==> src/rtl/quad_pkg.sv <==
// Shared types and constants for the quadrature decoder.
// The Gray step table gives the forward successor of each {A,B} state.
package quad_pkg;

    typedef enum logic {
        INIT,
        TRACK
    } qd_state_t;

    localparam int FILT_W = 4;

    // Forward successor, indexed by the current {A,B}.
    // 00->01, 01->11, 11->10, 10->00.
    localparam logic [3:0][1:0] FWD_STEP = {2'b10, 2'b00, 2'b11, 2'b01};

    function automatic logic [1:0] fwd_next(input logic [1:0] ab);
        return FWD_STEP[ab];
    endfunction

endpackage

==> src/rtl/quad_decoder_if.sv <==
// Encoder inputs and counter-side outputs of the quadrature decoder.
// The slave modport is the decoder side.
interface quad_decoder_if;

    logic       ENC_A;
    logic       ENC_B;
    logic       ENC_Z;
    logic       IDX_EN;
    logic       CLR;
    logic       UP;
    logic       DN;
    logic       LOAD;
    logic [7:0] LDATA;
    logic       ERR;
    logic [7:0] ERR_CNT;

    modport master (
        output ENC_A, ENC_B, ENC_Z, IDX_EN, CLR,
        input  UP, DN, LOAD, LDATA, ERR, ERR_CNT
    );

    modport slave (
        input  ENC_A, ENC_B, ENC_Z, IDX_EN, CLR,
        output UP, DN, LOAD, LDATA, ERR, ERR_CNT
    );

endinterface

==> src/rtl/qd_filter.sv <==
// One-bit channel conditioner: a 2-flop synchronizer followed by a stability filter.
// The seed input forces the filtered value straight from the synchronizer.
module qd_filter
    import quad_pkg::*;
#(
    parameter int FILT_LEN = 3
) (
    input  logic clk,
    input  logic rst,
    input  logic seed,
    input  logic raw,
    output logic sync,
    output logic filt
);

    logic              s1;
    logic              s2;
    logic [FILT_W-1:0] run;

    assign sync = s2;

    always_ff @(posedge clk) begin
        if (rst) begin
            s1   <= 1'b0;
            s2   <= 1'b0;
            filt <= 1'b0;
            run  <= '0;
        end else begin
            s1 <= raw;
            s2 <= s1;
            if (seed) begin
                filt <= s2;
                run  <= '0;
            end else if (s2 == filt) begin
                run <= '0;
            end else if (run == FILT_W'(FILT_LEN - 1)) begin
                // This edge is the FILT_LEN-th consecutive disagreement.
                filt <= s2;
                run  <= '0;
            end else begin
                run <= run + 1'b1;
            end
        end
    end

endmodule

==> src/rtl/quad_decoder.sv <==
// Quadrature decoder: conditions A/B/Z, decodes Gray steps into UP/DN/ERR pulses,
// and issues LOAD requests from CLR or the index channel.
module quad_decoder
    import quad_pkg::*;
#(
    parameter int         FILT_LEN = 3,
    parameter logic [7:0] IDX_VAL  = 8'h00
) (
    input  logic          CLK,
    input  logic          RES,
    quad_decoder_if.slave bus
);

    // Channel index 0 = A, 1 = B, 2 = Z.
    logic [2:0] raw;
    logic [2:0] sync;
    logic [2:0] filt;
    logic       seed;

    assign raw = {bus.ENC_Z, bus.ENC_B, bus.ENC_A};

    generate
        for (genvar i = 0; i < 3; i++) begin : g_filt
            qd_filter #(.FILT_LEN(FILT_LEN)) u_filt (
                .clk  (CLK),
                .rst  (RES),
                .seed (seed),
                .raw  (raw[i]),
                .sync (sync[i]),
                .filt (filt[i])
            );
        end
    endgenerate

    qd_state_t  state_q, state_d;
    logic [1:0] init_cnt_q;

    always_ff @(posedge CLK) begin
        if (RES) begin
            state_q    <= INIT;
            init_cnt_q <= 2'd0;
        end else begin
            state_q <= state_d;
            if (state_q == INIT && init_cnt_q != 2'd2)
                init_cnt_q <= init_cnt_q + 2'd1;
        end
    end

    // Seeding waits until s2 carries a post-reset sample of the encoder.
    always_comb begin
        state_d = state_q;
        seed    = 1'b0;
        case (state_q)
            INIT: begin
                if (init_cnt_q == 2'd2) begin
                    seed    = 1'b1;
                    state_d = TRACK;
                end
            end
            TRACK:   state_d = TRACK;
            default: state_d = INIT;
        endcase
    end

    logic [1:0] ab_q, ab_cur;
    logic       z_q, z_prev;
    logic       trk, moved;
    logic       step_up, step_dn, step_err, idx_evt;
    logic       up_q, dn_q, err_q, load_q;
    logic [7:0] ldata_q, err_cnt_q;

    assign trk      = (state_q == TRACK);
    assign moved    = trk && (ab_q != ab_cur);
    assign step_up  = moved && (fwd_next(ab_cur) == ab_q);
    assign step_dn  = moved && (fwd_next(ab_q) == ab_cur);
    assign step_err = moved && !step_up && !step_dn;
    assign idx_evt  = trk && z_q && !z_prev && bus.IDX_EN;

    always_ff @(posedge CLK) begin
        if (RES) begin
            ab_q      <= 2'b00;
            ab_cur    <= 2'b00;
            z_q       <= 1'b0;
            z_prev    <= 1'b0;
            up_q      <= 1'b0;
            dn_q      <= 1'b0;
            err_q     <= 1'b0;
            load_q    <= 1'b0;
            ldata_q   <= 8'h00;
            err_cnt_q <= 8'h00;
        end else begin
            if (seed) begin
                ab_q   <= {sync[0], sync[1]};
                ab_cur <= {sync[0], sync[1]};
                z_q    <= sync[2];
                z_prev <= sync[2];
            end else begin
                ab_q   <= {filt[0], filt[1]};
                ab_cur <= ab_q;
                z_q    <= filt[2];
                z_prev <= z_q;
            end
            up_q   <= step_up;
            dn_q   <= step_dn;
            err_q  <= step_err;
            load_q <= bus.CLR | idx_evt;
            if (bus.CLR)
                ldata_q <= 8'h00;
            else if (idx_evt)
                ldata_q <= IDX_VAL;
            if (bus.CLR)
                err_cnt_q <= 8'h00;
            else if (step_err && err_cnt_q != 8'hFF)
                err_cnt_q <= err_cnt_q + 8'd1;
        end
    end

    assign bus.UP      = up_q;
    assign bus.DN      = dn_q;
    assign bus.ERR     = err_q;
    assign bus.LOAD    = load_q;
    assign bus.LDATA   = ldata_q;
    assign bus.ERR_CNT = err_cnt_q;

endmodule

==> src/flat_wrapper.sv <==
// flat-port wrapper written by rule: the top's interface ports become plain ports
module quad_decoder_flat import quad_pkg::*;
#(
    parameter int         FILT_LEN = 3,
    parameter logic [7:0] IDX_VAL  = 8'h00
)
  (CLK, RES, bus_ENC_A, bus_ENC_B, bus_ENC_Z, bus_IDX_EN, bus_CLR, bus_UP, bus_DN, bus_LOAD, bus_LDATA, bus_ERR, bus_ERR_CNT);
  quad_decoder_if bus_i ();
  input  logic CLK;
  input  logic RES;
  input wire logic [$bits(bus_i.ENC_A)-1:0] bus_ENC_A;
  input wire logic [$bits(bus_i.ENC_B)-1:0] bus_ENC_B;
  input wire logic [$bits(bus_i.ENC_Z)-1:0] bus_ENC_Z;
  input wire logic [$bits(bus_i.IDX_EN)-1:0] bus_IDX_EN;
  input wire logic [$bits(bus_i.CLR)-1:0] bus_CLR;
  output wire logic [$bits(bus_i.UP)-1:0] bus_UP;
  output wire logic [$bits(bus_i.DN)-1:0] bus_DN;
  output wire logic [$bits(bus_i.LOAD)-1:0] bus_LOAD;
  output wire logic [$bits(bus_i.LDATA)-1:0] bus_LDATA;
  output wire logic [$bits(bus_i.ERR)-1:0] bus_ERR;
  output wire logic [$bits(bus_i.ERR_CNT)-1:0] bus_ERR_CNT;
  assign bus_i.ENC_A = bus_ENC_A;
  assign bus_i.ENC_B = bus_ENC_B;
  assign bus_i.ENC_Z = bus_ENC_Z;
  assign bus_i.IDX_EN = bus_IDX_EN;
  assign bus_i.CLR = bus_CLR;
  assign bus_UP = bus_i.UP;
  assign bus_DN = bus_i.DN;
  assign bus_LOAD = bus_i.LOAD;
  assign bus_LDATA = bus_i.LDATA;
  assign bus_ERR = bus_i.ERR;
  assign bus_ERR_CNT = bus_i.ERR_CNT;
  quad_decoder #(.FILT_LEN(FILT_LEN), .IDX_VAL(IDX_VAL)) u_core (.CLK(CLK), .RES(RES), .bus(bus_i));
endmodule
==> config.mk <==
export PLATFORM = asap7
export DESIGN_NAME = quad_decoder_flat
export DESIGN_NICKNAME = d
export VERILOG_FILES = /design/src/rtl/quad_pkg.sv /design/src/rtl/quad_decoder_if.sv /design/src/rtl/qd_filter.sv /design/src/rtl/quad_decoder.sv /design/src/flat_wrapper.sv
export SDC_FILE = /design/constraint.sdc
export NUM_CORES = 1
export LEC_CHECK = 0
export BUFFER_PORTS_ARGS = -buffer_cell BUFx2_ASAP7_75t_R
export CAP_MARGIN = 40
export CORE_ASPECT_RATIO = 1.25
export CORE_MARGIN = 0.75
export CORE_UTILIZATION = 55
export CORNER = WC
export CTS_BUF_LIST = BUFx4_ASAP7_75t_R BUFx8_ASAP7_75t_R
export DETAILED_ROUTE_END_ITERATION = 10
export PLACE_DENSITY = 0.79
export SYNTH_ARGS = -nofsm -noshare
export SYNTH_HDL_FRONTEND = slang
export SYNTH_SLANG_ARGS = --single-unit
==> constraint.sdc <==
# times in ps, capacitances in fF
create_clock -name CLK -period 440 [get_ports CLK]
set_input_delay 22 -clock CLK [delete_from_list [all_inputs] [get_ports CLK]]
set_output_delay 22 -clock CLK [all_outputs]
set_load 2 [all_outputs]
# --- Word level (Yosys, flattened, before mapping) ---
# Index checks and enable logic that the tools add are counted.
word_totals:
  ff_bits: 42
  inputBits: 7
  elab_cells: 90
classes:
  add_sub_neg: 5
  order_cmp: 2
  eq_ne: 15
  n_mux: 20
  bitwise_logic: 2
  n_reduce_logical: 23
op_table:
  columns: ["cell", "n"]
  rows:
  - ["1-bit two-way mux", 13]
  - ["4-bit by 1-bit adder with 4-bit output (second input constant)", 3]
  - ["4-bit by 2-bit equality test with 1-bit output (second input constant)", 3]
  - ["4-bit OR reduction", 3]
  - ["1-bit logical AND", 10]
  - ["8-bit by 1-bit adder with 8-bit output (second input constant)", 1]
  - ["2-bit binary-select mux with 2-bit select", 2]
  - ["2-bit two-way mux", 4]
  - ["8-bit inequality test (second input constant)", 1]
  - ["2-bit by 3-bit < comparator with 1-bit output (second input constant)", 2]
  - ["2-bit AND reduction", 3]
  - ["2-bit nonzero test", 3]
  - ["2-bit equality test", 2]
  - ["2-bit by 1-bit inequality test with 1-bit output (second input constant)", 2]
  - ["2-bit inequality test (second input constant)", 2]
  - ["1-bit equality test", 3]
  - ["1-bit zero test", 3]
  - ["2-bit by 1-bit adder with 2-bit output (second input constant)", 1]
  - ["2-bit equality test (second input constant)", 1]
  - ["2-bit inequality test", 1]
  - ["1-bit case mux with 2 select lines", 1]
  - ["2-bit OR reduction", 1]
  - ["1-bit inverter", 1]
  - ["1-bit OR", 1]

# --- Longest topological paths before layout ---
# Gate-level depths: netlist (run 1).
logic_depth:
  ltp_word: 8
  mapped_depth: 6
  mapped_depth_nobuf: 4

# --- By module ---
# Synthesis (run 1) repeated with hierarchy kept, for this count alone.
hier_totals:
  cells_unflattened: 214
  area_unflattened_um2: 28.664
by_module_without_submodules:
  columns: ["module", "n_inst", "cells_each", "area_each_um2", "seq_area_each_um2"]
  rows:
  - ["quad_decoder", 1, 124, 15.324, 6.124]
  - ["qd_filter", 3, 30, 4.447, 2.041]

# --- Least setup slack after synthesis (run 1) ---
# OpenSTA, ideal clock, no wires.
synth_path:
  kind: "reg2reg"
  startpoint: "reg u_core.ab_q[1]"
  endpoint: "reg u_core.err_cnt_q[4], in the netlist u_core.bus.ERR_CNT[4]"
  setup_ps: 8.2
  arrival_ps: 319.1
  required_ps: 431.8
  setup_slack_ps: 112.6
  stages_incl_launch_ff: 6
  n_path_buf: 1
  period_less_slack_ps: 327.4
  cell_sequence: "DFFHQNx1 -> XOR2x2 -> NAND3x2 -> OR3x1 -> OA211x2 -> BUFx3"
synth_via:
  elab_chain_cells: 7
  word_cells_on_any_way: 13
  cone_classes: "eq/ne: 3; mux: 2; reduce/logical: 8"
synth_rtl:
  columns: ["item", "line", "text"]
  rows:
  - ["start: declaration", "quad_decoder.sv:65", "logic [1:0] ab_q, ab_cur;"]
  - ["start signal: assignment", "quad_decoder.sv:93", "ab_q <= {sync[0], sync[1]};"]
  - ["start signal: assignment", "quad_decoder.sv:98", "ab_q <= {filt[0], filt[1]};"]
  - ["2-bit binary-select mux with 2-bit select or 2-bit inequality test (tied branches)", "quad_pkg.sv:17, quad_decoder.sv:73", null]
  - ["2-bit two-way mux (not written as such) or 1-bit logical AND (tied branches)", "quad_pkg.sv:17, quad_decoder.sv:73", null]
  - ["2-bit equality test or 1-bit logical AND (tied branches)", "quad_decoder.sv:75, quad_decoder.sv:74", null]
  - ["1-bit logical AND or 1-bit zero test (tied branches)", "quad_decoder.sv:75, quad_decoder.sv:76", null]
  - ["1-bit zero test or 1-bit logical AND (tied branches)", "quad_decoder.sv:76", "assign step_err = moved && !step_up && !step_dn;"]
  - ["1-bit logical AND *", "quad_decoder.sv:76", null]
  - ["1-bit logical AND *", "quad_decoder.sv:113", "else if (step_err && err_cnt_q != 8'hFF)"]
  - ["end signal: assignment", "quad_decoder.sv:114", "err_cnt_q <= err_cnt_q + 8'd1;"]
  - ["end: declaration", "quad_decoder.sv:70", "logic [7:0] ldata_q, err_cnt_q;"]
# Mark *: on every way between the ends. The rest lies on a longest branch, timed or not. The select of a mux whose other input is x is not followed.
# A chain may end at the register's enable or synchronous reset.

# --- Worst setup path after layout (run 1) ---
layout_path:
  startpoint: "reg u_core.err_cnt_q[0], in the netlist u_core.bus.ERR_CNT[0]"
  endpoint: "reg u_core.err_cnt_q[6], in the netlist u_core.bus.ERR_CNT[6]"
layout_via:
  elab_chain_cells: 2
  word_cells_on_any_way: 3
  cone_classes: "add/sub: 1; eq/ne: 1; reduce/logical: 1"
layout_rtl:
  columns: ["item"]
  rows:
  - ["branches (longest 2 deep; another with 8-bit by 1-bit adder with 8-bit output)"]
# Parallel ways; which one is timed is not known.

==> metrics.txt, run 1 <==
status=completed; Clk pin slew, worst setup/hold paths=approximately 39 ps; routed len/inst=approximately 1.3 um; CTS tree=built; H-tree Lvls=2; GPL Wtd Cong=0.527; main combinational cell family by area after synthesis=simple AND/OR/NAND/NOR gates; Die Width=7.71 um; setup violators final=0; pin count of the biggest net entering global routing=15; Longest Clk Path Bufs=2; post-synthesis cell count=slightly below 200; Max-Cap Viols=0; Yosys top cell by area=DFFHQNx1; Worst Hold Class=in2reg; Rel. slew slack=0.593; Reg2Reg Depth=4; hold depth=4; port buffer count=18; commonest non-fill, non-tap cells in the layout=DFFHQNx1, BUFx2, INVx1; CTS Buf Count=5; xor/xnor share of the synthesized area=0.0786; placed insts=~260; Starting Density=0.570; Synth cell types=28; yosys warns=1; cts repair resizes=0; antenna viol nets, final=0; final wirelength=roughly 370 um; commonest non-fill, non-tap cell in the layout=DFFHQNx1; core area=about 47 um2; fin crit share=0.789; Skew-Pair Late Insertion Delay=a little over 80 ps; CP startpoint kind=register; WP data arrival=roughly 430 ps; ys async rst share=0; post-synthesis adder-cell area fraction=0; Initial DRC Count=22; # IOs=27; Fin Hold WS=~17 ps; vias in the first global route=around 1600; Tmin final=between 300 and 400 ps; post-synthesis compound-gate area fraction=0.134; peak supply drop=about 1.6 mV; Remaining DRCs=0; dpl ws=99.6 ps; Antenna Cells=0; worst setup margin=92.7 ps; TNS Setup=0 ps; Die H=9.27 um; die area=71.5 um2; final hold violation count=0; DP HPWL=roughly 290 um; Final nets=around 230; Critical Path Fanout Max=6; first-pass GRT wire length=~650 um; f_max=around 2900 MHz; GR Overflow Total=0; sequential-to-total area share from yosys stat=0.462; area share of the largest cell type after synthesis=0.462; top cells by area, synth=DFFHQNx1, XOR2x2, AND3x1, AND2x2, BUFx2; num rows=28; area grow syn2layout=13.1%; final core utilization=0.645; RSZ-0062 raised after global routing=no; total track usage=0.0700; post-CTS setup buffers=0; Pre-antenna DRT Iters=3; Post-Route Skew=~6.3 ps; Slew @ Worst Pin=130 ps; Pwr Density=6600 nW/um2; DR vias=between 1500 and 2000; CP required=between 500 and 600 ps; syn avg cell area=0.137 um2; Setup CP Type=reg2reg; max-slew violation count=0; share of cells above drive strength 1=0.359; Post-Syn Area=approximately 27 um2; prevailing post-synth register cell=DFFHQNx1; via/cell ratio=around 5.7; simple-gate portion of the synthesized area=0.238; crit end category=register; final cell count without fillers=about 280; post-cts hold buffer count=10; CTS Root Cell=BUFx4; flops & latches, synth=42; P_leak=roughly 360 nW; r2r setup slk=93 ps; CTS Sinks=42
## synth_stat cells, types with 6 or more instances
cell type and n:
DFFHQNx1 42, INVx1 22, AND3x1 16, BUFx2 15, AND2x2 14, XOR2x2 12
NOR2x1 9, OR3x1 9, AO21x1 8, AOI21x1 6, NAND2x1 6, OAI21x1 6
## cells by family after synthesis
group                  after synthesis
other                                1
AO/OA/AOI/OAI                       31
AND/OR/NAND/NOR                     67
buffers and inverters               40
flip-flops                          42
XOR/XNOR                            13
## critical path, cell delays in order (launching register included)
cell and delay, ps:
DFFHQNx1 100, OR4x1 86, OR3x1 68, OR4x1 63, AND3x2 30
## flip-flops by register name (all words and copies together) (netlist names), 2 cells and up
register                   flops
u_core.g_filt.u_filt.s1        3
u_core.g_filt.u_filt.sync      3
u_core.ab_q                    2
u_core.ab_cur                  2
u_core.init_cnt_q              2
u_core.g_filt.u_filt.filt      3
u_core.bus.ERR_CNT             8
u_core.g_filt.u_filt.run      12
## metrics by stage
stage | power [mW] | cell area (um2)
after floorplan | 0.151 | 26.8
after global placement | 0.151 | 28.5
after detailed placement | 0.152 | 28.5
after CTS | 0.199 | 30.0
after global routing | 0.204 | 30.0
final | 0.198 | 30.0
## area by class of cell
type | count | area, um2
Inverter | 23 | 1.04
Timing Repair Buffer | 28 | 2.04
Sequential cell | 42 | 12.2
Fill cell | 248 | 16.5
Multi-Input combinational cell | 111 | 11.9
Tie cell | 8 | 0.350
Clock inverter | 3 | 0.248
Tap cell | 56 | 1.63
Clock buffer | 5 | 0.510
## path summary, 6_finish.rpt
check / start / end
setup / recovery: u_core.bus.ERR_CNT[0] / u_core.bus.ERR_CNT[6]
hold / removal: bus_ENC_Z / u_core.g_filt[2].u_filt.s1
setup reg to reg: u_core.bus.ERR_CNT[0] / u_core.bus.ERR_CNT[6]
hold reg to reg: u_core.g_filt[1].u_filt.s1 / u_core.g_filt[1].u_filt.sync
## where the power goes
part	internal, mW	total, mW	switching [mW]
Sequential	0.101	0.110	0.00907
Combinational	0.0210	0.0393	0.0181
Clock	0.0187	0.0483	0.0296
Total	0.141	0.198	0.0568
## metal layers
layer,wire (um),up-vias,global-route usage
M1,-,673,-
M2,120,824,0.120
M3,212,64,0.166
M4,29,16,0.0291
M5,9,0,0.0199
M6,0,0,0
M7,0,-,0
(Power assumes the default switching activity.)
==> run 2: changes to the inputs <==
Clock period 440 ps to 343 ps, I/O delays scaled along.
==> run 2 against run 1 <==
Die area unchanged. Via count up 5.1%. Non-clock buffer count up 12. Clock power up 39%. Wire length up 6.2%. Count of clock-buffer cells in the layout up 2. Cell count up 4.3%. Hold slack worse by 4.1 ps. Global-route usage up 0.36 points. Clock skew down 0.74 ps. Highest routed layer unchanged.
==> metrics.txt, run 2 (synthesis results as in run 1) <==
status=completed (unchanged); Pwr Density=8450 nW/um2 (was 6600 nW/um2); global routing M4 resource utilization=0.0309 (was 0.0291); Max stage delay on crit path=93 ps (was 100 ps); M2 usage in global routing=0.128 (was 0.120); peak supply drop=2.19 mV (was 1.55 mV); RSZ-0062 raised after global routing=no (unchanged); CP required=403 ps (was 520 ps); r2r setup slk=17 ps (was 93 ps); GPL Wtd Cong=0.532 (was 0.527); Critical Path Slowest Stage Cell=DFFHQNx1 (unchanged); hold depth=4 (unchanged); GRT busiest layer=M3 (unchanged); Rel. slew slack=0.610 (was 0.593); reg2reg start=u_core.ab_cur[0] (was u_core.bus.ERR_CNT[0]); commonest non-fill, non-tap cell in the layout=DFFHQNx1 (unchanged); area grow syn2layout=17.0% (was 13.1%); Reg2Reg Depth=4 (unchanged); DP HPWL=312 um (was 290 um); routed len/inst=1.37 um (was 1.35 um); M3 Use GR=0.173 (was 0.166); core area=46.5 um2 (unchanged); final wirelength=395 um (was 372 um); port buffer count=18 (unchanged); worst r2r dst=u_core.bus.ERR_CNT[2] (was u_core.bus.ERR_CNT[6]); H-tree Lvls=2 (unchanged); antenna viol nets, final=0 (unchanged); cts repair resizes=0 (unchanged); Pre-antenna DRT Iters=3 (unchanged); vias in the first global route=1645 (was 1630); total track usage=0.0735 (was 0.0700); crit end category=register (unchanged); CTS tree=built (unchanged); Remaining DRCs=0 (unchanged); CTS Root Cell=BUFx4 (unchanged); crit-path leading delay family=simple AND/OR/NAND/NOR gates (unchanged); final hold violation count=0 (unchanged); Critical Path Fanout Max=4 (was 6); Final nets=238 (was 226); Clk pin slew, worst setup/hold paths=36 ps (was 39 ps); Tmin final=326 ps (was 347 ps); via/cell ratio=5.75 (was 5.71); Die Width=7.71 um (unchanged); Antenna Cells=0 (unchanged); P_leak=386 nW (was 364 nW); CTS Buf Count=5 (unchanged); commonest non-fill, non-tap cells in the layout=DFFHQNx1, BUFx2, INVx1 (unchanged); num rows=28 (unchanged); dpl ws=13.1 ps (was 99.6 ps); f_max=3070 MHz (was 2880 MHz); Worst Hold Class=in2reg (unchanged); Min-Delay Startpoint=RES (was bus_ENC_Z); Longest Clk Path Bufs=2 (unchanged); first-pass GRT wire length=681 um (was 648 um); CTS Sinks=42 (unchanged); Post-Route Skew=5.55 ps (was 6.29 ps); Worst Hold End=u_core.bus.DN (was u_core.g_filt[2].u_filt.s1); CP startpoint kind=register (unchanged); worst path buffer plus inverter count=0 (unchanged); Tot Pwr=0.262 mW (was 0.198 mW); DR vias=1657 (was 1577); fin crit share=0.951 (was 0.789); worst setup margin=16.9 ps (was 92.7 ps); pin count of the biggest net entering global routing=14 (was 15); share of cells above drive strength 1=0.392 (was 0.359); crit path cell chain=XOR2x2 -> AND5x1 -> AO21x1 -> AND3x1 (was OR4x1 -> OR3x1 -> OR4x1 -> AND3x2); Starting Density=0.570 (unchanged); design area=31.0 um2 (was 30.0 um2); WP data arrival=386 ps (was 428 ps); Setup CP Type=reg2reg (unchanged); Slew @ Worst Pin=125 ps (was 130 ps); Biggest register=u_core.g_filt.u_filt.run (unchanged); max reg flops=12 (unchanged); setup violators final=0 (unchanged); Placed Area=29.2 um2 (was 28.5 um2); die area=71.5 um2 (unchanged); Max-Cap Viols=0 (unchanged); Die H=9.27 um (unchanged); Initial DRC Count=20 (was 22); max-slew violation count=0 (unchanged); TNS Setup=0 ps (unchanged); Skew-Pair Late Insertion Delay=80 ps (was 82 ps); GR Overflow Total=0 (unchanged); # IOs=27 (unchanged)
[run 2: how the worst max path moves through the flow]
stage                                      from               endpoint  slack [ps]  cells past startpoint
after CTS                 u_core.bus.ERR_CNT[2]  u_core.bus.ERR_CNT[6]           6                      4
after global routing           u_core.ab_cur[0]  u_core.bus.ERR_CNT[2]           5                      4
after detailed placement  u_core.bus.ERR_CNT[2]  u_core.bus.ERR_CNT[6]          13                      4
after global placement    u_core.bus.ERR_CNT[3]  u_core.bus.ERR_CNT[6]          19                      4
after floorplan                  u_core.ab_q[1]  u_core.bus.ERR_CNT[4]          16                      5
final                          u_core.ab_cur[0]  u_core.bus.ERR_CNT[2]          17                      4
[run 2: cell type report]
type	instances	area, um2
Inverter	23	1.04
Tap cell	56	1.63
Tie cell	8	0.350
Clock buffer	7	0.787
Multi-Input combinational cell	111	11.9
Fill cell	251	15.5
Timing Repair Buffer	40	2.99
Sequential cell	42	12.2
Clock inverter	1	0.0583
[run 2: stage by stage]
| stage | std cells | hold WS (ps) | utilization |
|---|---|---|---|
| 2_1_floorplan | 201 | 26.8 | - |
| 3_3_place_gp | 268 | 52.8 | 0.628 |
| 3_5_place_dp | 268 | 52.9 | 0.628 |
| 4_1_cts | 287 | 10.4 | 0.664 |
| 5_1_grt | 288 | 11.0 | 0.667 |
| 6_report | 288 | 12.6 | 0.667 |
[run 2: tightest hold or removal path: cells and delay by family]
family,cells,cell delay (ps)
buffers and inverters,2,56
AND/OR/NAND/NOR,2,42
[run 2: where the power goes]
group	internal, mW	switching [mW]
combinational	0.0288	0.0270
clock	0.0329	0.0340
sequential	0.130	0.00894
total	0.192	0.0700
[run 2: repair_timing]
| action | in CTS | in global routing |
|---|---|---|
| setup buffers | 0 | 1 |
| hold buffers | 11 | 0 |
| setup endpoints to repair | 0 | 1 |
| endpoints found under the hold margin | 12 | 0 |
[run 2: layer usage]
layer,routed length [um],vias up
M7,0,-
M6,0,0
M5,9,0
M4,25,13
M3,230,59
M2,131,888
M1,-,697
==> run 3: changes to the inputs <==
Settings changed: CELL_PAD_IN_SITES_DETAIL_PLACEMENT set to 1, CELL_PAD_IN_SITES_GLOBAL_PLACEMENT set to 2, CORE_UTILIZATION 55 to 39, PLACE_DENSITY 0.79 to 0.83.
==> run 3 against run 2 <==
Largest cell class unchanged. Via count shrank 0.72%. Register-to-register slack worse by 3 ps. Final area grew 0.66%. Combinational power is essentially flat. Clock skew up 0.13 ps.
==> metrics.txt, run 3 (synthesis results as in run 1) <==
Die Width=8.88 um (was 7.71 um); Max stage delay on crit path=87 ps (was 93 ps); H-tree Lvls=2 (unchanged); Remaining DRCs=0 (unchanged); share of cells above drive strength 1=0.392 (unchanged); Tmin final=329 ps (was 326 ps); max reg flops=12 (unchanged); first-pass GRT wire length=715 um (was 681 um); status=completed (unchanged); Max-Cap Viols=0 (unchanged); Final nets=239 (was 238); CTS tree=built (unchanged); Antenna Cells=0 (unchanged); CTS Root Cell=BUFx4 (unchanged); Critical Path Slowest Stage Cell=OR4x1 (was DFFHQNx1); GR Overflow Total=0 (unchanged); antenna viol nets, final=0 (unchanged); hold depth=4 (unchanged); final wirelength=411 um (was 395 um); area grow syn2layout=17.7% (was 17.0%); routed len/inst=1.38 um (was 1.37 um); r2r setup slk=14 ps (was 17 ps); worst setup margin=13.5 ps (was 16.9 ps); fin crit share=0.961 (was 0.951); num rows=33 (was 28); Min-Delay Startpoint=RES (unchanged); reg2reg start=u_core.bus.ERR_CNT[3] (was u_core.ab_cur[0]); Slew @ Worst Pin=98.4 ps (was 125 ps); Skew-Pair Late Insertion Delay=81 ps (was 80 ps); DR vias=1645 (was 1657); Biggest register=u_core.g_filt.u_filt.run (unchanged); commonest non-fill, non-tap cell in the layout=DFFHQNx1 (unchanged); worst path buffer plus inverter count=0 (unchanged); Longest Clk Path Bufs=2 (unchanged); commonest non-fill, non-tap cells in the layout=DFFHQNx1, BUFx2, INVx1 (unchanged); post-CTS setup buffers=0 (unchanged); pin count of the biggest net entering global routing=13 (was 14); Post-Route Skew=5.69 ps (was 5.55 ps); Initial DRC Count=11 (was 20); Pwr Density=8310 nW/um2 (was 8450 nW/um2); RSZ-0062 raised after global routing=no (unchanged); final hold violation count=0 (unchanged); Rel. slew slack=0.692 (was 0.610); CP startpoint kind=register (unchanged); post-cts hold buffer count=11 (unchanged); Worst Hold End=u_core.bus.DN (unchanged); port buffer count=18 (unchanged); CP required=427 ps (was 403 ps); Most Frequent Cell on Critical Path=OR4x1; WP data arrival=413 ps (was 386 ps); dpl ws=13.8 ps (was 13.1 ps); max-slew violation count=0 (unchanged); worst r2r dst=u_core.bus.ERR_CNT[6] (was u_core.bus.ERR_CNT[2]); DP HPWL=310 um (was 312 um); GPL Wtd Cong=0.532 (about the same); Setup CP Type=reg2reg (unchanged); P_leak=383 nW (was 386 nW); Clk pin slew, worst setup/hold paths=36 ps (about the same); f_max=3030 MHz (was 3070 MHz); Die H=10.7 um (was 9.27 um); Worst Hold Class=in2reg (unchanged); Starting Density=0.406 (was 0.570); Pre-antenna DRT Iters=2 (was 3); setup violators final=0 (unchanged); die area=95.2 um2 (was 71.5 um2); crit end category=register (unchanged); TNS Setup=0 ps (unchanged); Reg2Reg Depth=4 (unchanged); crit-path leading delay family=simple AND/OR/NAND/NOR gates (unchanged); vias in the first global route=1669 (was 1645); # IOs=27 (unchanged); peak supply drop=1.83 mV (was 2.19 mV); Critical Path Fanout Max=6 (was 4); core area=65.4 um2 (was 46.5 um2); via/cell ratio=5.52 (was 5.75); CTS Buf Count=5 (unchanged); CTS Sinks=42 (unchanged); total track usage=0.0599 (was 0.0735); crit path cell chain=OR4x1 -> OR3x1 -> OR4x1 -> AND3x2 (was XOR2x2 -> AND5x1 -> AO21x1 -> AND3x1); cts repair resizes=0 (unchanged)
-- run 3: changes by cell type in the layout (fill, tap and decap cells not counted) --
| cell | before | now |
|---|---|---|
| INVx3 | 1 | 2 |
| BUFx4 | 6 | 5 |
| BUFx6f | 1 | 0 |
| INVx2 | 1 | 0 |
| BUFx2 | 39 | 41 |
-- run 3: metal layers --
metal / track usage / share of wire / routed length [um] / vias to the layer above
M7: 0 / 0 / 0 / -
M6: 0 / 0 / 0 / 0
M5: 0.0297 / 0.046 / 19 / 0
M4: 0.0198 / 0.051 / 21 / 23
M3: 0.132 / 0.54 / 220 / 54
M2: 0.109 / 0.37 / 151 / 870
M1: - / - / - / 698
-- run 3: cell type report --
type | instances | area [um2]
Sequential cell | 42 | 12.2
Clock inverter | 1 | 0.0729
Tap cell | 66 | 1.92
Multi-Input combinational cell | 111 | 11.9
Inverter | 23 | 1.04
Fill cell | 451 | 34.2
Tie cell | 8 | 0.350
Timing Repair Buffer | 41 | 2.99
Clock buffer | 6 | 0.685
-- run 3: where the power goes --
group	internal (mW)	leakage [nW]	switching [mW]	total [mW]
logic	0.0289	261	0.0270	0.0562
registers	0.130	110	0.00910	0.139
clock network	0.0293	12.6	0.0349	0.0642
-- run 3: worst max-delay path by stage --
stage | start | to | slack [ps] | cells after the start
2_1_floorplan | u_core.ab_q[1] | u_core.bus.ERR_CNT[4] | 16 | 5
3_3_place_gp | u_core.bus.ERR_CNT[3] | u_core.bus.ERR_CNT[6] | 18 | 4
3_5_place_dp | u_core.bus.ERR_CNT[3] | u_core.bus.ERR_CNT[6] | 14 | 4
4_1_cts | u_core.bus.ERR_CNT[3] | u_core.bus.ERR_CNT[6] | 12 | 4
5_1_grt | u_core.bus.ERR_CNT[2] | u_core.bus.ERR_CNT[6] | 2 | 4
6_report | u_core.bus.ERR_CNT[3] | u_core.bus.ERR_CNT[6] | 14 | 4
-- run 3: tightest hold or removal path, cell delays in order --
cell,delay (ps)
BUFx2,19
BUFx2,38
OR3x1,30
NOR2x1,12
-- run 3: through the flow --
stage          hold slack [ps]  utilization  cell area [um2]  instances  power [mW]
2_1_floorplan             26.8            -             26.8        201       0.193
3_3_place_gp              52.6        0.454             29.7        280       0.198
3_5_place_dp              53.0        0.454             29.7        280       0.199
4_1_cts                   11.3        0.477             31.2        298       0.261
5_1_grt                   10.7        0.477             31.2        298       0.269
6_report                  11.8        0.477             31.2        298       0.260
